--- src/rtl/instr_fetch_unit.sv ---
`default_nettype none
// instr_fetch_unit: owns the fetch PC, issues 1-cycle SRAM reads, buffers words in a prefetch FIFO for decode.
// Optional macro FETCH_PERF_EN adds o_fetch_cnt / o_stall_cnt performance counters.  Rev 1.0
module instr_fetch_unit #(
   parameter int INSTR_WIDTH = 32,
   parameter int ADDR_WIDTH  = 8,
   parameter int RESET_PC    = 0,
   parameter int FIFO_DEPTH  = 2
) (
   input  logic                   i_clk,
   input  logic                   i_rst,
   output logic [ADDR_WIDTH-1:0]  o_mem_addr,
   output logic                   o_mem_req,
   output logic                   o_mem_we,
   input  logic [INSTR_WIDTH-1:0] i_mem_rdata,
   output logic [INSTR_WIDTH-1:0] o_instr,
   output logic [ADDR_WIDTH-1:0]  o_pc,
   output logic                   o_valid,
   input  logic                   i_ready,
   input  logic                   i_redirect,
   input  logic [ADDR_WIDTH-1:0]  i_redirect_pc
`ifdef FETCH_PERF_EN
   ,
   output logic [31:0]            o_fetch_cnt,
   output logic [31:0]            o_stall_cnt
`endif
);

   localparam int PTR_W = (FIFO_DEPTH > 1) ? $clog2(FIFO_DEPTH) : 1;
   localparam int CNT_W = PTR_W + 1;
   localparam logic [CNT_W:0]        DEPTH_C = (CNT_W + 1)'(FIFO_DEPTH);
   localparam logic [ADDR_WIDTH-1:0] PC_RST  = ADDR_WIDTH'(RESET_PC);

   typedef enum logic [0:0] {
      BOOT = 1'b0,
      RUN  = 1'b1
   } state_t;

   state_t                  state;
   state_t                  state_nxt;

   logic [ADDR_WIDTH-1:0]   fetch_pc;
   logic [ADDR_WIDTH-1:0]   inflight_pc;
   logic                    inflight;

   logic [INSTR_WIDTH-1:0]  buf_instr [FIFO_DEPTH];
   logic [ADDR_WIDTH-1:0]   buf_pc    [FIFO_DEPTH];
   logic [PTR_W-1:0]        wr_ptr;
   logic [PTR_W-1:0]        rd_ptr;
   logic [CNT_W-1:0]        count;

   logic                    req;
   logic                    pop;
   logic                    push;
   logic [CNT_W:0]          occupancy;

   assign o_valid    = (count != '0);
   assign o_instr    = buf_instr[rd_ptr];
   assign o_pc       = buf_pc[rd_ptr];
   assign o_mem_addr = fetch_pc;
   assign o_mem_we   = 1'b0;
   assign o_mem_req  = req;

   assign pop  = o_valid & i_ready;
   // A redirect kills the word returning this cycle.
   assign push = inflight & ~i_redirect;

   always_ff @(posedge i_clk or posedge i_rst) begin
      if (i_rst) begin
         state <= BOOT;
      end else begin
         state <= state_nxt;
      end
   end

   always_comb begin
      state_nxt = state;
      req       = 1'b0;
      // Space already promised to buffered and returning words, less the one leaving now.
      occupancy = {1'b0, count} + (CNT_W + 1)'(inflight) - (CNT_W + 1)'(pop);
      case (state)
         BOOT: begin
            state_nxt = RUN;
         end
         RUN: begin
            req = ~i_redirect && (occupancy < DEPTH_C);
         end
         default: begin
            state_nxt = BOOT;
         end
      endcase
   end

   always_ff @(posedge i_clk or posedge i_rst) begin
      if (i_rst) begin
         fetch_pc    <= PC_RST;
         inflight    <= 1'b0;
         inflight_pc <= '0;
         wr_ptr      <= '0;
         rd_ptr      <= '0;
         count       <= '0;
         for (int i = 0; i < FIFO_DEPTH; i++) begin
            buf_instr[i] <= '0;
            buf_pc[i]    <= '0;
         end
      end else if (i_redirect) begin
         fetch_pc <= i_redirect_pc;
         inflight <= 1'b0;
         wr_ptr   <= '0;
         rd_ptr   <= '0;
         count    <= '0;
      end else begin
         inflight <= req;
         if (req) begin
            fetch_pc    <= fetch_pc + ADDR_WIDTH'(1);
            inflight_pc <= fetch_pc;
         end
         if (push) begin
            buf_instr[wr_ptr] <= i_mem_rdata;
            buf_pc[wr_ptr]    <= inflight_pc;
            wr_ptr            <= wr_ptr + PTR_W'(1);
         end
         if (pop) begin
            rd_ptr <= rd_ptr + PTR_W'(1);
         end
         case ({push, pop})
            2'b10:   count <= count + CNT_W'(1);
            2'b01:   count <= count - CNT_W'(1);
            default: count <= count;
         endcase
      end
   end

`ifdef FETCH_PERF_EN
   always_ff @(posedge i_clk or posedge i_rst) begin
      if (i_rst) begin
         o_fetch_cnt <= '0;
         o_stall_cnt <= '0;
      end else begin
         if (pop) begin
            o_fetch_cnt <= o_fetch_cnt + 32'd1;
         end
         if (o_valid && !i_ready) begin
            o_stall_cnt <= o_stall_cnt + 32'd1;
         end
      end
   end
`endif

endmodule
`default_nettype wire

--- config.mk ---
export PLATFORM = asap7
export DESIGN_NAME = instr_fetch_unit
export DESIGN_NICKNAME = d
export VERILOG_FILES = /design/src/rtl/instr_fetch_unit.sv
export SDC_FILE = /design/constraint.sdc
export NUM_CORES = 1
export LEC_CHECK = 0
export BUFFER_PORTS_ARGS = -buffer_cell BUFx2_ASAP7_75t_R
export CELL_PAD_IN_SITES_DETAIL_PLACEMENT = 0
export CELL_PAD_IN_SITES_GLOBAL_PLACEMENT = 1
export CORE_ASPECT_RATIO = 1.2
export CORE_MARGIN = 1
export CORE_UTILIZATION = 40
export CORNER = TC
export DETAILED_ROUTE_END_ITERATION = 10
export GPL_ROUTABILITY_DRIVEN = 0
export GPL_TIMING_DRIVEN = 0
export PLACE_DENSITY_LB_ADDON = 0.1
export SLEW_MARGIN = 20
export SYNTH_ARGS = -nofsm -noshare
export SYNTH_HDL_FRONTEND = slang
export SYNTH_SLANG_ARGS = --single-unit
--- constraint.sdc ---
# times in ps, capacitances in fF
create_clock -name i_clk -period 380 [get_ports i_clk]
set_clock_uncertainty 10 [all_clocks]
set_input_delay 38 -clock i_clk [delete_from_list [all_inputs] [get_ports i_clk]]
set_output_delay 38 -clock i_clk [all_outputs]
set_load 10 [all_outputs]
==> results list <==
* Result of the run: completed
- Static timing analysis puts the maximum clock frequency at 2740 MHz.
* Number of buffers inserted during clock tree synthesis: 9
- Leakage power figure: 71.1 nW
* Largest net degree at the start of global routing: between 40 and 50
- In the routed layout, each cell is associated on average with a via count of 6.06.
* Synthesized instance count: 507
- Of the cells placed in the final design, the portion with a size suffix greater than 1 is 50.0%.
- Site Rows: 55
- Required time at the worst-slack endpoint: roughly 330 ps
- Setup TNS: 0 ps
- Transition time of the tightest slew-check pin: 85.7 ps
* Final period util: between 90% and 100%
- Worst slack at placement: 74.2 ps
- Cell area after placement: 90.6 um^2
- Cells fill 53.3% of the core in the end.
* Grt ovf: 0
- The critical path is of the register to primary output type.
- Total Routed Length: around 1.6 mm
- Full die area: 247 um^2
- Hold WS: roughly 8.3 ps
- Quantity of gates resized following cts: 0
- Starting density of the core: 40.6%
- In this run the remaining antenna-violating nets after routing total 0.
* IO Count: between 90 and 100
- The routed layout has roughly 5500 vias.
* Flops & latches, synth: 102
- Power spread over the standard cell area amounts to 10800 nW/um^2.
* Cell type group with the largest total delay on the critical path: buffers and inverters
- The final layout contains 843 nets.
- The first TritonRoute pass finished after 4 iterations.
* Die Span Y: ~17 um
* Proportion of register bits with asynchronous set or reset after synthesis: 100%
* Diodes inserted: 0
* Unrepaired setup endpoints after global routing: false
- Once layout is done, the placed cells without fillers occupy 98.8 um^2.
- Main synth FF type: DFFASRHQNx1
- Biggest fanout along the worst timing path: 10
- Portion of the post-synthesis area used by sequential elements: between 50% and 60%
* Crit start category: register
- DRC errors left: 0
- Input and output buffers added on the ports amount to 92.
- After clock tree synthesis, the clock-pin slew on the worst setup and hold paths is around 27 ps.
* Number of slew-limit violations in the final report: 0
- The worst setup path is captured at a primary output.
- Slowest stage cell on the critical path: DFFASRHQNx1
* Least setup slack across all paths after layout: 15.4 ps
* Root buffer cell: BUFx4
- The worst pin sits at a relative slew slack of between 70% and 80%.
* Placeable core region: about 190 um^2
- Global-route wire length before repair: 2.65 mm
- The worst path in the final design needs a cycle of approximately 360 ps, including I/O delays and setup.
- Library cells used by synthesis: 30
* Vias in the first global route: 5509
* Critical path arrival: 317 ps
- For this block, the initial DRC count from the detailed router was between 100 and 150.
- After detailed routing, the average wire length per cell comes to roughly 1.8 um.
* Number of inserted filler cells in the final layout: 1026
- Together, buffers and inverters on the worst path number 3.
- Mean area per synthesized cell: 0.148 um^2
* Aggregate global-route resource usage: 8.32%
- The longest clock path from root to sink contains 2 buffers.
- The hold violation total from the final report was 0.
- The path class of the tightest hold or removal check is input port to register.
* Peak VDD IR: between 2000 and 3000 uV
* Die X-Extent: about 15 um
- TritonCTS built the clock tree.
- Final HPWL DP: 1.11 mm
- H-Tree Level Count: 3
- Summing every instance area after synthesis gives 75.3 um^2.
- Latest clock arrival within the worst-skew pair: 66 ps
- Setup Viol. Count Final: 0
- The tree built by TritonCTS fans out to just over 100 sinks.
- For this run, the number of Yosys warnings is 1.
- Across the run, the number of max-cap violations was 0.
* Cells along the critical path: OA21x2 -> AO21x1 -> BUFx6f -> NAND2x2 -> INVx1 -> BUFx2
- Area added between synthesis and finish: 31.2%
- Critical Path Max Stage Delay: 73 ps
## cells in the final DEF (no fill, tap or decap), types with 12 or more instances in the layout
cell and n:
AND2x2 12, AND3x1 12, AOI21x1 18, BUFx2 200
DFFASRHQNx1 102, INVx1 56, NAND2x1 83, OA21x2 115
OR2x2 34, TIEHIx1 103
## worst paths after layout
kind | start | end | slack, ps | depth (start not counted)
min in group asynchronous | i_rst | buf_instr[41]$_DFFE_PP0P_ | 18 | 5
setup reg to reg | inflight$_DFF_PP0_ | buf_instr[21]$_DFFE_PP0P_ | 92 | 6
setup / recovery | count[0]$_DFFE_PP0P_ | o_mem_req | 15 | 6
hold reg to reg | buf_pc[14]$_DFFE_PP0P_ | buf_pc[14]$_DFFE_PP0P_ | 46 | 1
max in group asynchronous | i_rst | o_mem_addr[1]$_DFFE_PP0P_ | 299 | 5
hold / removal | i_redirect | o_mem_addr[6]$_DFFE_PP0P_ | 8 | 3
## routing by layer
metal / wire (um) / part of all wire, % / GRT usage, % / vias up
M6: 0 / 0 / 0 / 0
M5: 48 / 3.0 / 2.37 / 0
M4: 114 / 7.0 / 2.34 / 67
M7: 0 / 0 / 0 / -
M1: - / - / - / 2121
M3: 836 / 52 / 17.9 / 255
M2: 621 / 38 / 17.9 / 3100
## tightest hold or removal path: stages
cell and delay (ps):
BUFx2 22, AND2x2 24, AO211x2 18
## per-stage QoR
| stage | std cells | total power, W |
|---|---|---|
| global route | 914 | 0.00110 |
| global placement | 811 | 0.000865 |
| detailed placement | 813 | 0.000870 |
| floorplan | 609 | 0.000799 |
| finish | 914 | 0.00107 |
| CTS | 911 | 0.00107 |
## cell usage after synthesis, types with 2 or more instances
master	number	share of area, %
BUFx2	24	2.3
OR2x2	34	4.0
DFFASRHQNx1	102	51
NAND2x1	83	9.6
OR3x1	4	0.46
AO21x1	4	0.46
AOI21x1	18	2.8
OA31x2	4	1.2
INVx1	57	3.3
AO211x2	2	0.62
AND2x2	12	1.4
OA21x2	115	16
AND3x1	12	1.4
AND4x1	5	0.68
AND5x1	2	0.31
AO221x1	4	0.77
BUFx3	7	0.81
NOR2x1	5	0.58
OR5x1	2	0.31
## where the power goes
part	leakage (nW)	switching (W)	internal, W	total (W)
sequential	18.7	0.0000473	0.000399	0.000447
combinational	49.9	0.000250	0.000179	0.000429
clock	2.47	0.000102	0.0000909	0.000193
total	71.1	0.000399	0.000670	0.00107
## area by class of cell
type | instances | area, um^2 | share of cell area [%]
repair buffers | 179 | 13.8 | 14.0
multi-input cells | 313 | 31.3 | 31.7
well taps | 110 | 3.21 | 3.25
inverters | 57 | 2.54 | 2.57
clock buffers | 15 | 1.85 | 1.88
tie cells | 104 | 4.55 | 4.61
clock inverters | 1 | 0.0875 | 0.0886
flip-flops and latches | 102 | 38.7 | 39.2
plain buffers | 33 | 2.77 | 2.81
## registers in the layout, summed over array words and instances (netlist names)
name         cells
buf_instr       64
buf_pc          16
inflight_pc      8
o_mem_addr       8
count            2
inflight         1
rd_ptr           1
state            1
wr_ptr           1
## timing repair
item,in CTS,in global routing
endpoints found under the setup margin,1,1
endpoints found under the hold margin,88,2
hold buffers,80,2
setup buffers,2,1
## cells by family after synthesis
logic type	count (synthesis)	share of synthesized area, %
and+or+nand+nor	161	19.1
AOI/OAI and AO/OA	150	22.0
DFF	102	51.4
buffers and inverters	90	6.99
xor gates and xnor gates	2	0.426
other	2	0.116
Power figures use the tool's default switching activity.
